Note: the PDK is modified. The flow below ran on IHP SG13G2 with a modified .lib file, in which the cells' delays, pin capacitances and power were randomly rescaled. The results are therefore not those of the original IHP SG13G2. The other PDK files (.lef, .gds, wire RC) are unchanged.

==> src/rtl/counter_pkg.sv <==
// Shared constants and types for the free-running counter.
package counter_pkg;

    localparam int unsigned COUNTER_WIDTH_DEFAULT = 4;

    typedef logic [COUNTER_WIDTH_DEFAULT-1:0] count_t;

    localparam count_t COUNTER_RESET_DEFAULT = '0;

endpackage : counter_pkg

==> src/rtl/counter.sv <==
// Free-running WIDTH-bit up counter with asynchronous active-high reset to RESET_VAL.
module counter
    import counter_pkg::*;
#(
    parameter int unsigned WIDTH     = COUNTER_WIDTH_DEFAULT,
    parameter int unsigned RESET_VAL = 32'(COUNTER_RESET_DEFAULT)
) (
    input  logic             clk,
    input  logic             reset,
    output logic [WIDTH-1:0] count
);

    logic [WIDTH-1:0] count_next;

    // Carry out of the top bit is dropped, giving modulo-2^WIDTH wrap.
    assign count_next = count + WIDTH'(1);

    always_ff @(posedge clk or posedge reset) begin
        if (reset) begin
            count <= WIDTH'(RESET_VAL);
        end else begin
            count <= count_next;
        end
    end

`ifndef SYNTHESIS
    if (WIDTH < 1 || WIDTH > 32) begin : g_bad_width
        $error("counter: WIDTH=%0d outside 1..32", WIDTH);
    end

    if (64'(RESET_VAL) >= (64'd1 << WIDTH)) begin : g_bad_reset_val
        $error("counter: RESET_VAL=%0d does not fit in WIDTH=%0d", RESET_VAL, WIDTH);
    end

    logic [WIDTH-1:0] chk_prev;
    logic             chk_valid;

    // Reads of count here see the pre-edge value, so each edge compares against the previous one.
    always @(posedge clk or posedge reset) begin
        if (reset) begin
            chk_valid <= 1'b0;
            chk_prev  <= WIDTH'(RESET_VAL);
        end else begin
            if (chk_valid) begin
                assert (!$isunknown(count))
                    else $error("counter: count is X/Z out of reset");
                assert (count == WIDTH'(chk_prev + WIDTH'(1)))
                    else $error("counter: count %0d did not follow %0d", count, chk_prev);
            end
            chk_valid <= 1'b1;
            chk_prev  <= count;
        end
    end

    always @(negedge clk) begin
        if (reset) begin
            assert (count == WIDTH'(RESET_VAL))
                else $error("counter: count %0d != RESET_VAL during reset", count);
        end
    end
`endif

endmodule : counter

==> config.mk <==
export PLATFORM = ihp-sg13g2
export DESIGN_NAME = counter
export DESIGN_NICKNAME = d
export VERILOG_FILES = /design/src/rtl/counter_pkg.sv /design/src/rtl/counter.sv
export SDC_FILE = /design/constraint.sdc
export NUM_CORES = 1
export LEC_CHECK = 0
export BUFFER_PORTS_ARGS = -buffer_cell sg13g2_buf_1
export CORE_AREA = 18 18 81 84
export DETAILED_ROUTE_END_ITERATION = 8
export DIE_AREA = 0 0 99 102
export LIB_FILES = /design/modified/sg13g2_stdcell_typ_1p20V_25C.lib
export SETUP_SLACK_MARGIN = 0.3
export SYNTH_ARGS = -nofsm -noshare
export SYNTH_HDL_FRONTEND = slang
export SYNTH_SLANG_ARGS = --single-unit
==> constraint.sdc <==
create_clock -name clk -period 1 [get_ports clk]
set_clock_uncertainty 0.05 [all_clocks]
set_input_delay 0.2 -clock clk [delete_from_list [all_inputs] [get_ports clk]]
set_output_delay 0.2 -clock clk [all_outputs]
set_load 0.01 [all_outputs]
==> ihp-sg13g2_excerpts/config.mk <==
# From ihp-sg13g2/config.mk (excerpt)
# The design's config.mk overrides what is set with ?=.
export DONT_USE_CELLS += \
sg13g2_lgcp_1 \
sg13g2_sighold \
sg13g2_slgcp_1 \
sg13g2_dfrbp_2
export IO_PLACER_V ?= Metal2
export IO_PLACER_H ?= Metal3
export CORE_MARGIN ?= 17.5
export PLACE_DENSITY ?= 0.65
export MIN_ROUTING_LAYER    ?= Metal2
export MAX_ROUTING_LAYER    ?= Metal5
==> ihp-sg13g2_excerpts/tech.lef <==
# From ihp-sg13g2/lef/sg13g2_tech.lef (excerpt)
LAYER Metal2
  TYPE ROUTING ;
  DIRECTION VERTICAL ;
  PITCH 0.48 ;
  WIDTH 0.20 ;
END Metal2
LAYER Metal3
  TYPE ROUTING ;
  DIRECTION HORIZONTAL ;
  PITCH 0.42 ;
  WIDTH 0.20 ;
END Metal3
LAYER Metal4
  TYPE ROUTING ;
  DIRECTION VERTICAL ;
  PITCH 0.48 ;
  WIDTH 0.20 ;
END Metal4
LAYER Metal5
  TYPE ROUTING ;
  DIRECTION HORIZONTAL ;
  PITCH 0.42 ;
  WIDTH 0.20 ;
END Metal5
# From ihp-sg13g2/lef/sg13g2_stdcell.lef (excerpt)
SITE CoreSite
  CLASS CORE ;
  SIZE 0.48 BY 3.78 ;
END CoreSite
==> ihp-sg13g2_excerpts/setRC.tcl <==
# From ihp-sg13g2/setRC.tcl (excerpt)
# kohm/um and pF/um, for estimates until the routed wires are extracted.
set_layer_rc -layer Metal2 -resistance 2.53519E-03 -capacitance 1.69121E-04
set_layer_rc -layer Metal3 -resistance 1.54329E-03 -capacitance 1.82832E-04
set_layer_rc -layer Metal4 -resistance 6.31424E-04 -capacitance 1.66454E-04
set_layer_rc -layer Metal5 -resistance 6.84051E-04 -capacitance 8.57431E-05
set_wire_rc -signal -resistance 2.07259E-03 -capacitance 1.73072E-04
set_wire_rc -clock -resistance 2.48603E-03 -capacitance 1.44812E-04
==> ihp-sg13g2_excerpts/modified/cells.lib <==
/* Modified .lib (not the original IHP SG13G2 values) */
/* An excerpt, not the whole library; the values are the modified ones that the flow read. Cells:
   for some kinds of gate, the type with the most instances after synthesis (run 1). It also covers
   part of the worst setup path after layout (run 1). Some of that path's arcs have their delay
   table, with only the index points near the path's slews and loads. Further tables are examples,
   with their first few index points only. Everything else is left out. */
/* /design/modified/sg13g2_stdcell_typ_1p20V_25C.lib (modified) */
library (sg13g2_stdcell_typ_1p20V_25C) {
  delay_model : table_lookup;
  capacitive_load_unit (1,pf);
  leakage_power_unit : "1pW";
  time_unit : "1ns";
  voltage_unit : "1V";
  input_threshold_pct_fall : 50;
  input_threshold_pct_rise : 50;
  nom_voltage : 1.2;
  output_threshold_pct_fall : 50;
  output_threshold_pct_rise : 50;
  slew_lower_threshold_pct_fall : 20;
  slew_lower_threshold_pct_rise : 20;
  slew_upper_threshold_pct_fall : 80;
  slew_upper_threshold_pct_rise : 80;
  power_lut_template (POWER_7x7ds1) {
    variable_1 : input_transition_time;
    variable_2 : total_output_net_capacitance;
  }
  lu_table_template (TIMING_DELAY_7x7ds1) {
    variable_1 : input_net_transition;
    variable_2 : total_output_net_capacitance;
  }
  power_lut_template (passive_POWER_7x1ds1) {
    variable_1 : input_transition_time;
  }
  cell (sg13g2_buf_1) {
    area : 7.2576;
    pin (X) {
      direction : "output";
      function : "A";
      max_capacitance : 0.3;
      timing () {
        related_pin : "A";
        timing_sense : positive_unate;
        timing_type : combinational;
        cell_rise (TIMING_DELAY_7x7ds1) {
          index_1 ("0.0186, 0.0966, 0.174");
          index_2 ("0.001, 0.0234, 0.039");
          values ( \
            "0.0457248, 0.10609, 0.14618", \
            "0.0763364, 0.13729, 0.177445", \
            "0.095485, 0.157117, 0.197196" \
          );
        }
      }
    }
    pin (A) {
      direction : "input";
      capacitance : 0.00201442;
      rise_capacitance : 0.00204053;
      fall_capacitance : 0.0019883;
    }
  }
  cell (sg13g2_dfrbpq_1) {
    area : 48.9888;
    cell_leakage_power : 750.459;
    pin (Q) {
      direction : "output";
      function : "IQ";
      max_capacitance : 0.3;
      timing () {
        related_pin : "CLK";
        timing_sense : non_unate;
        timing_type : rising_edge;
        cell_rise (TIMING_DELAY_7x7ds1) {
          index_1 ("0.0186, 0.0966");
          index_2 ("0.001, 0.0234");
          values ( \
            "0.103166, 0.146227", \
            "0.127963, 0.171403" \
          );
        }
      }
    }
    pin (CLK) {
      direction : "input";
      capacitance : 0.0025758;
      rise_capacitance : 0.0027615;
      fall_capacitance : 0.00235916;
      internal_power () {
        rise_power (passive_POWER_7x1ds1) {
          index_1 ("0.0186, 0.0966");
          values ( \
            "0.0124829, 0.0120464" \
          );
        }
      }
    }
    pin (D) {
      direction : "input";
      capacitance : 0.00132025;
      rise_capacitance : 0.00131086;
      fall_capacitance : 0.00132964;
    }
    pin (RESET_B) {
      direction : "input";
      capacitance : 0.00473059;
      rise_capacitance : 0.00473983;
      fall_capacitance : 0.00472289;
    }
    ff (IQ,IQN) {
      clear : "RESET_B'";
      clocked_on : "CLK";
      next_state : "D";
    }
  }
  cell (sg13g2_inv_1) {
    area : 5.4432;
    cell_leakage_power : 91.3546;
    pin (Y) {
      direction : "output";
      function : "!(A)";
      max_capacitance : 0.3;
      timing () {
        related_pin : "A";
        timing_sense : negative_unate;
        timing_type : combinational;
        cell_rise (TIMING_DELAY_7x7ds1) {
          index_1 ("0.0186, 0.0966, 0.174");
          index_2 ("0.001, 0.0234");
          values ( \
            "0.0146009, 0.0602768", \
            "0.0282817, 0.0904391", \
            "0.0351161, 0.114331" \
          );
        }
      }
      internal_power () {
        related_pin : "A";
        rise_power (POWER_7x7ds1) {
          index_1 ("0.0186, 0.0966, 0.174");
          index_2 ("0.001, 0.0234");
          values ( \
            "0.00252049, 0.0032412", \
            "0.00251975, 0.00284001", \
            "0.00282432, 0.00274755" \
          );
        }
      }
    }
    pin (A) {
      direction : "input";
      capacitance : 0.0026954;
      rise_capacitance : 0.00274405;
      fall_capacitance : 0.00264677;
    }
  }
  cell (sg13g2_nand3_1) {
    area : 9.072;
    cell_leakage_power : 81.9537;
    pin (Y) {
      direction : "output";
      function : "!(A*B*C)";
      max_capacitance : 0.3;
      timing () {
        related_pin : "A";
        timing_sense : negative_unate;
        timing_type : combinational;
        cell_rise (TIMING_DELAY_7x7ds1) {
          index_1 ("0.0186, 0.0966");
          index_2 ("0.001, 0.0234");
          values ( \
            "0.02485, 0.0867056", \
            "0.0478154, 0.128397" \
          );
        }
      }
    }
    pin (A) {
      direction : "input";
      capacitance : 0.00285097;
      rise_capacitance : 0.00288658;
      fall_capacitance : 0.00281536;
    }
    pin (B) {
      direction : "input";
      capacitance : 0.0029794;
      rise_capacitance : 0.00308376;
      fall_capacitance : 0.00287503;
    }
    pin (C) {
      direction : "input";
      capacitance : 0.00294938;
      rise_capacitance : 0.00306925;
      fall_capacitance : 0.00282951;
    }
  }
  cell (sg13g2_xnor2_1) {
    area : 14.5152;
    cell_leakage_power : 136.337;
    pin (Y) {
      direction : "output";
      function : "!(A^B)";
      max_capacitance : 0.3;
      timing () {
        related_pin : "A";
        timing_sense : non_unate;
        timing_type : combinational;
        cell_rise (TIMING_DELAY_7x7ds1) {
          index_1 ("0.0186, 0.0966, 0.174");
          index_2 ("0.001, 0.0234");
          values ( \
            "0.0478686, 0.164045", \
            "0.0721053, 0.192353", \
            "0.0871615, 0.216803" \
          );
        }
      }
      internal_power () {
        related_pin : "B";
        rise_power (POWER_7x7ds1) {
          index_1 ("0.0186, 0.0966, 0.174");
          index_2 ("0.001, 0.0234");
          values ( \
            "0.00914786, 0.00910984", \
            "0.00876009, 0.00894139", \
            "0.00876651, 0.00895742" \
          );
        }
      }
    }
    pin (A) {
      direction : "input";
      capacitance : 0.00500339;
      rise_capacitance : 0.00503293;
      fall_capacitance : 0.00497385;
    }
    pin (B) {
      direction : "input";
      capacitance : 0.0045286;
      rise_capacitance : 0.00454755;
      fall_capacitance : 0.00450964;
    }
  }
}
# results with the modified .lib
Word level (Yosys, flattened, before mapping)
Index checks and enable logic that the tools add are counted.
{"block": "totals", "reg_bits": 4, "inputBits": 2, "out_inout_bits": 4, "elab_cells": 2}
{"block": "op_classes", "n_addsub": 1}
{"operator": "$add A4 B1 Y4 const B", "count": 1}

Longest topological paths before layout
Gate-level depths: netlist (run 1).
{"block": "logic_depth", "depth_word": 1, "depth_mapped": 2, "depth_no_buf": 2}

Worst setup path before layout (run 1)
No wires, ideal clock.
{"block": "synth_path", "path_kind": "register -> register", "startpoint": "register count[1]", "endpoint": "register count[3]", "setup_time_ns": 0.080, "arrival_ns": 0.308, "required_ns": 0.870, "slack_ns": 0.563, "path_stages_with_launch": 3, "cell_sequence": "dfrbpq_1 nand3_1 xnor2_1"}
{"block": "synth_via", "elab_chain_cells": 1}
{"item": "start: declaration", "line_no": "counter.sv:10", "source": "output logic [WIDTH-1:0] count"}
{"item": "start signal: assignment", "line_no": "counter.sv:20", "source": "count <= WIDTH'(RESET_VAL);"}
{"item": "start signal: assignment", "line_no": "counter.sv:22", "source": "count <= count_next;"}
{"item": "$add A4 B1 Y4", "line_no": "counter.sv:16", "source": "assign count_next = count + WIDTH'(1);"}
{"item": "net count_next[3]", "line_no": "counter.sv:13", "source": "logic [WIDTH-1:0] count_next;"}
The timed path passes the listed nets, and every way through them passes these cells.

Final worst setup path (run 1)
{"block": "layout_path", "startpoint": "register count[0]", "endpoint": "output count[0]"}
No word-level cell between the ends.

Use of the excerpt's cells after synthesis (run 1)
{"cell_type": "dfrbpq_1", "count": 4, "area_um2": 196.0}
{"cell_type": "xnor2_1", "count": 2, "area_um2": 29.0}
{"cell_type": "inv_1", "count": 2, "area_um2": 10.9}
{"cell_type": "nand3_1", "count": 1, "area_um2": 9.1}
{"cell_type": "other types (2)", "count": 2, "area_um2": 21.8}
{"cell_type": "all cells", "count": 11, "area_um2": 266.7}

Slew, load and delay along the final worst setup path (run 1)
With extracted wires. A load is pins plus wire; the timer also models wire resistance, so a delay can differ from the table's value at that load.
{"block": "layout_path_start", "path_kind": "register -> output", "launch_clock_arrival_ns": 0.1187}
{"cell_type": "dfrbpq_1", "arc": "CLK to Q", "edges": "rise to rise", "input_wire_delay_ns": 0.0000, "input_slew_ns": 0.0261, "load_pF": 0.0219, "cell_delay_ns": 0.1456, "t_out_ns": 0.2643}
{"cell_type": "buf_1", "arc": "A to X", "edges": "rise to rise", "input_wire_delay_ns": 0.0004, "input_slew_ns": 0.0634, "load_pF": 0.0144, "cell_delay_ns": 0.0994, "t_out_ns": 0.3641}
{"block": "layout_capture", "arrival_ns": 0.3643, "required_ns": 0.7500, "slack_ns": 0.3857}

# results with the modified .lib
==> flow_summary.json, run 1 <==
{
  "status": "complete, no violations",
  "largest_register": "count",
  "drcViolationCount": 0,
  "dp_cells": 16,
  "critical_path.cell_chain": "buf_1",
  "routedWlPerCell_um": 24.2,
  "fin_util_pct": 8.24,
  "critPathTopFamily": "flip-flops",
  "worst-r2r-cell-count": 2,
  "fp-row-count": 17,
  "wl_um": 459,
  "slowest_stage": "dfrbpq_1",
  "cp.required_ns": 0.75,
  "clock_latency_ns": 0.12,
  "antenna_found_initial": 0,
  "drt_pre_antenna_iters": 3,
  "rsz0062_at_grt": "no",
  "power_density_nw_per_um2": 1180,
  "synth_top_area_share_pct": 73.5,
  "drv_fanout": 0,
  "synthCells": 11,
  "wl_metal2_um": 130,
  "grt_pass1_vias": 127,
  "clkTransAtPathRegs_ns": 0.03,
  "grt_max_degree": 6,
  "cts_buffers": 3,
  "num_vias": 109,
  "cts_tree": "done",
  "slew_headroom_pct": 96.9,
  "min_path_type": "reg -> reg",
  "largest_reg_flops": 4,
  "crit_type": "reg -> out",
  "worst-path-stages": 1,
  "wl_metal4_um": 2,
  "setup_viol": 0,
  "syn_area_sq_um": 267,
  "report.final.hold_viol_count": 0,
  "antenna_cells": 0,
  "fin_ws_ns": 0.386,
  "critPathBufInv": 1,
  "initial_core_util_pct": 6.65,
  "min_path_cells": 1,
  "drt-initial-drc-count": 7,
  "leakage_nw": 194,
  "syn_avg_cell_area_sq_um": 24.2,
  "synth_cell_type_count": 6,
  "area_delta_synth_final_pct": 23.8,
  "drtAntennaViolNets": 0,
  "slowest_delay_ns": 0.15,
  "yosysWarnings": 1,
  "p_total_mw": 0.388,
  "syn-num-nets": 13,
  "synth_seq_cells": 4,
  "timing.fmax_ghz": 1.63,
  "critPathMaxFanout": 5,
  "design.core.area_sq_um": 4010,
  "min_period_ns": 0.614,
  "portBuffers": 5,
  "cts_resized": 0,
  "cts_hold_buffers": 0,
  "placed_cell_area_sq_um": 303,
  "fin_area_sq_um": 330,
  "yosys-top-cells-area": "dfrbpq_1 73%, xnor2_1 11%, xor2_1 5.4%",
  "tightest_slew_ns": 0.0767,
  "yosysTopAreaCell": "dfrbpq_1",
  "synth_ff_type": "dfrbpq_1",
  "grt_overflow": 0,
  "cts_setup_buffers": 0,
  "grt_use_total_pct": 0.824,
  "place_ws_ns": 0.515,
  "critPathLaunchType": "flip-flop",
  "grt_pass1_wl_um": 770,
  "endpoint_kind": "output pin",
  "synth_most_common_cell": "dfrbpq_1",
  "reg_top3": "count (4)",
  "period_share_pct": 61.4,
  "metal3_length_um": 326,
  "fp.dieH_um": 102,
  "cts.sink_count": 4,
  "clockBufferDepth": 2,
  "maxSlewViolCount": 0,
  "n_tap_cell": 0,
  "die-area_sq_um": 10100,
  "final_cells": 19,
  "ios": 6,
  "vias_per_cell": 5.74,
  "dieWidth_um": 99,
  "gp_congestion": 0.439,
  "maxCapViolations": 0,
  "r2r_setup_slack_ns": 0.54,
  "ir_worst_vdd_uv": 1280,
  "htreeDepth": 1,
  "root_buffer": "buf_2",
  "tns_ns": 0,
  "yosys-top-cells-count": "4 x dfrbpq_1, 2 x inv_1, 2 x xnor2_1",
  "whs_ns": 0.142,
  "nets": 23,
  "critPathArrivalTime_ns": 0.36,
  "drive_gt1_share_pct": 15.8,
  "ys_seq_area_share_pct": 73.5
}
-- worst register-to-register path: cells and delay by family, from the launching register on --
kind | cells | stage delay, ns
xor+xnor | 1 | 0.09
simple gates | 1 | 0.09
flops | 1 | 0.15
-- report_power, final --
group | internal (mW) | switching, mW
logic | 0.00140 | 0.00196
registers | 0.241 | 0
clock network | 0.108 | 0.0357
total | 0.350 | 0.0376
-- layer usage --
metal,up-vias,global-route usage [%],share of wire [%]
Metal1,52,-,-
Metal2,55,1.22,28
Metal3,2,1.97,71
Metal4,0,0,0.44
Metal5,-,0,0
-- logic make-up (layout without fill, tap and decap cells) --
kind of cell / after synthesis / in the layout / synth area share, %
and+or+nand+nor: 2 / 2 / 6.12
buffers and inverters: 2 / 10 / 4.08
xor gates and xnor gates: 3 / 3 / 16.3
DFF: 4 / 4 / 73.5
-- final timing paths --
check,start,to
worst max-delay path,count[0],count[0]
worst min-delay path,count[0],count[0]
min in group asynchronous,reset,count[1]
max in group asynchronous,reset,count[2]
worst min register to register,count[0],count[0]
worst max register to register,count[0],count[3]
-- cells in the final DEF (no fill, tap or decap) --
cell	count
buf_1	5
dfrbpq_1	4
buf_2	3
inv_1	2
xnor2_1	2
nand3_1	1
xor2_1	1
nand2_1	1
-- layout make-up --
type / count / area (sq um)
Multi-Input combinational cell: 5 / 59.9
Fill cell: 313 / 3680
Clock buffer: 3 / 27.2
Sequential cell: 4 / 196
Timing Repair Buffer: 5 / 36.3
Inverter: 2 / 10.9
Note: power is estimated with default switching activity, not from simulation.
==> run 2: changes to the inputs <==
clock period = 0.8 ns   (was 1 ns; I/O delays follow)
# results with the modified .lib
==> run 2 against run 1 <==
Clock power is 27% higher. Via count rose by 11%. Global-route usage is 0.14 points higher. Cell area increased by 48%. Worst setup slack worse by 0.11 ns. Critical path depth stayed put. Register-to-register slack worse by 0.24 ns. Non-clock buffer count grew 5. Worst hold slack better by 0.032 ns. Core utilization up 3.9 points. Power rose by 27%. Die area stayed put. Critical endpoint unchanged. Largest cell class unchanged. Highest routed layer unchanged.
==> flow_summary.json, run 2 (synthesis gave the netlist of run 1 again) <==
{
  "fin_area_sq_um": 488,
  "critPathArrivalTime_ns": 0.32,
  "tns_ns": 0,
  "startpoint": "count[0]",
  "final_common_cell": "buf_8",
  "metal3_length_um": 316,
  "placed_cell_area_sq_um": 303,
  "drt-initial-drc-count": 3,
  "grt_pass1_wl_um": 921,
  "report.final.hold_viol_count": 0,
  "dp_cells": 16,
  "initial_core_util_pct": 6.65,
  "largest_reg_flops": 4,
  "cts_hold_buffers": 0,
  "clock_latency_ns": 0.12,
  "die-area_sq_um": 10100,
  "dieWidth_um": 99,
  "timing.fmax_ghz": 1.90,
  "min_path_type": "in -> async",
  "tightest_slew_ns": 0.0714,
  "maxSlewViolCount": 0,
  "drv_fanout": 0,
  "endpoint_kind": "output pin",
  "drive_gt1_share_pct": 58.3,
  "ios": 6,
  "drcViolationCount": 0,
  "grt_use_total_pct": 0.960,
  "clkTransAtPathRegs_ns": 0.03,
  "clockBufferDepth": 2,
  "multi_input_area_sq_um": 59.9,
  "r2r-start": "count[0]",
  "ir_worst_vdd_uv": 1410,
  "critPathBufInv": 1,
  "fin_util_pct": 12.2,
  "grt_max_degree": 5,
  "crit_type": "reg -> out",
  "slew_headroom_pct": 97.2,
  "cts_buffers": 3,
  "worst-r2r-cell-count": 3,
  "fp-row-count": 17,
  "gp_congestion": 0.439,
  "critPathMaxFanout": 2,
  "regArea_sq_um": 203,
  "antenna_cells": 0,
  "power_density_nw_per_um2": 1010,
  "setup_viol": 0,
  "period_share_pct": 65.7,
  "nFillCells": 300,
  "wl_metal4_um": 5,
  "drt_pre_antenna_iters": 4,
  "rsz0062_at_grt": "yes",
  "leakage_nw": 190,
  "final_cells": 24,
  "grt_pass1_vias": 136,
  "status": "complete, no violations",
  "nets": 28,
  "wl_um": 582,
  "min_period_ns": 0.526,
  "critPathTopFamily": "flip-flops",
  "vias_per_cell": 5.04,
  "root_buffer": "buf_2",
  "critical_path.cell_chain": "buf_8",
  "wl_metal2_um": 260,
  "cts_tree": "done",
  "num_vias": 121,
  "routedWlPerCell_um": 24.3,
  "grt_overflow": 0,
  "htreeDepth": 1,
  "slowest_stage": "dfrbpq_2",
  "area_delta_synth_final_pct": 83.0,
  "design.core.area_sq_um": 4010,
  "drtAntennaViolNets": 0,
  "antenna_found_initial": 0,
  "cts.sink_count": 4,
  "largest_register": "count",
  "r2r_setup_slack_ns": 0.30,
  "slowest_delay_ns": 0.13,
  "timing.rr.end": "count[3]",
  "reg_top3": "count (4)",
  "cp.required_ns": 0.59,
  "final_cell_mix": "7 x buf_8, 4 x dfrbpq_2, 3 x buf_2, 3 x buf_1",
  "maxCapViolations": 0,
  "n_tap_cell": 0,
  "critPathLaunchType": "flip-flop",
  "fp.dieH_um": 102,
  "portBuffers": 5
}
[run 2: cell type report]
| class | count | share of cell area [%] |
|---|---|---|
| repair buffers | 10 | 38.3 |
| clock buffers | 3 | 5.58 |
| multi-input cells | 5 | 12.3 |
| inverters | 2 | 2.23 |
| flip-flops and latches | 4 | 41.6 |
[run 2: power breakdown]
group	switching (mW)	internal [mW]	total, mW
logic	0.00249	0.00174	0.00424
clock network	0.0476	0.135	0.183
registers	0	0.305	0.305
[run 2: stage by stage]
step / hold slack [ns] / power, mW / setup WS [ns]
global route: 0.186 / 0.513 / 0.242
finish: 0.173 / 0.492 / 0.274
floorplan: 0.139 / 0.305 / 0.363
CTS: 0.173 / 0.494 / 0.277
global placement: 0.129 / 0.307 / 0.361
detailed placement: 0.136 / 0.308 / 0.355
[run 2: per-layer routing]
layer   share of wire [%]  track usage (%)
Metal5                  0                0
Metal4               0.86                0
Metal2                 45             1.74
Metal3                 54             2.04
[run 2: worst max-delay path by stage]
| stage | cells past startpoint | endpoint |
|---|---|---|
| 2_1_floorplan | 2 | count[3] |
| 3_3_place_gp | 1 | count[0] |
| 3_5_place_dp | 1 | count[0] |
| 4_1_cts | 1 | count[0] |
| 5_1_grt | 3 | count[3] |
| 6_report | 1 | count[0] |
[run 2: what timing repair did]
item | CTS | global route
setup endpoints to repair | 4 | 6
setup buffers | 4 | 1
pin swaps | 0 | 2
resized for setup | 10 | 7
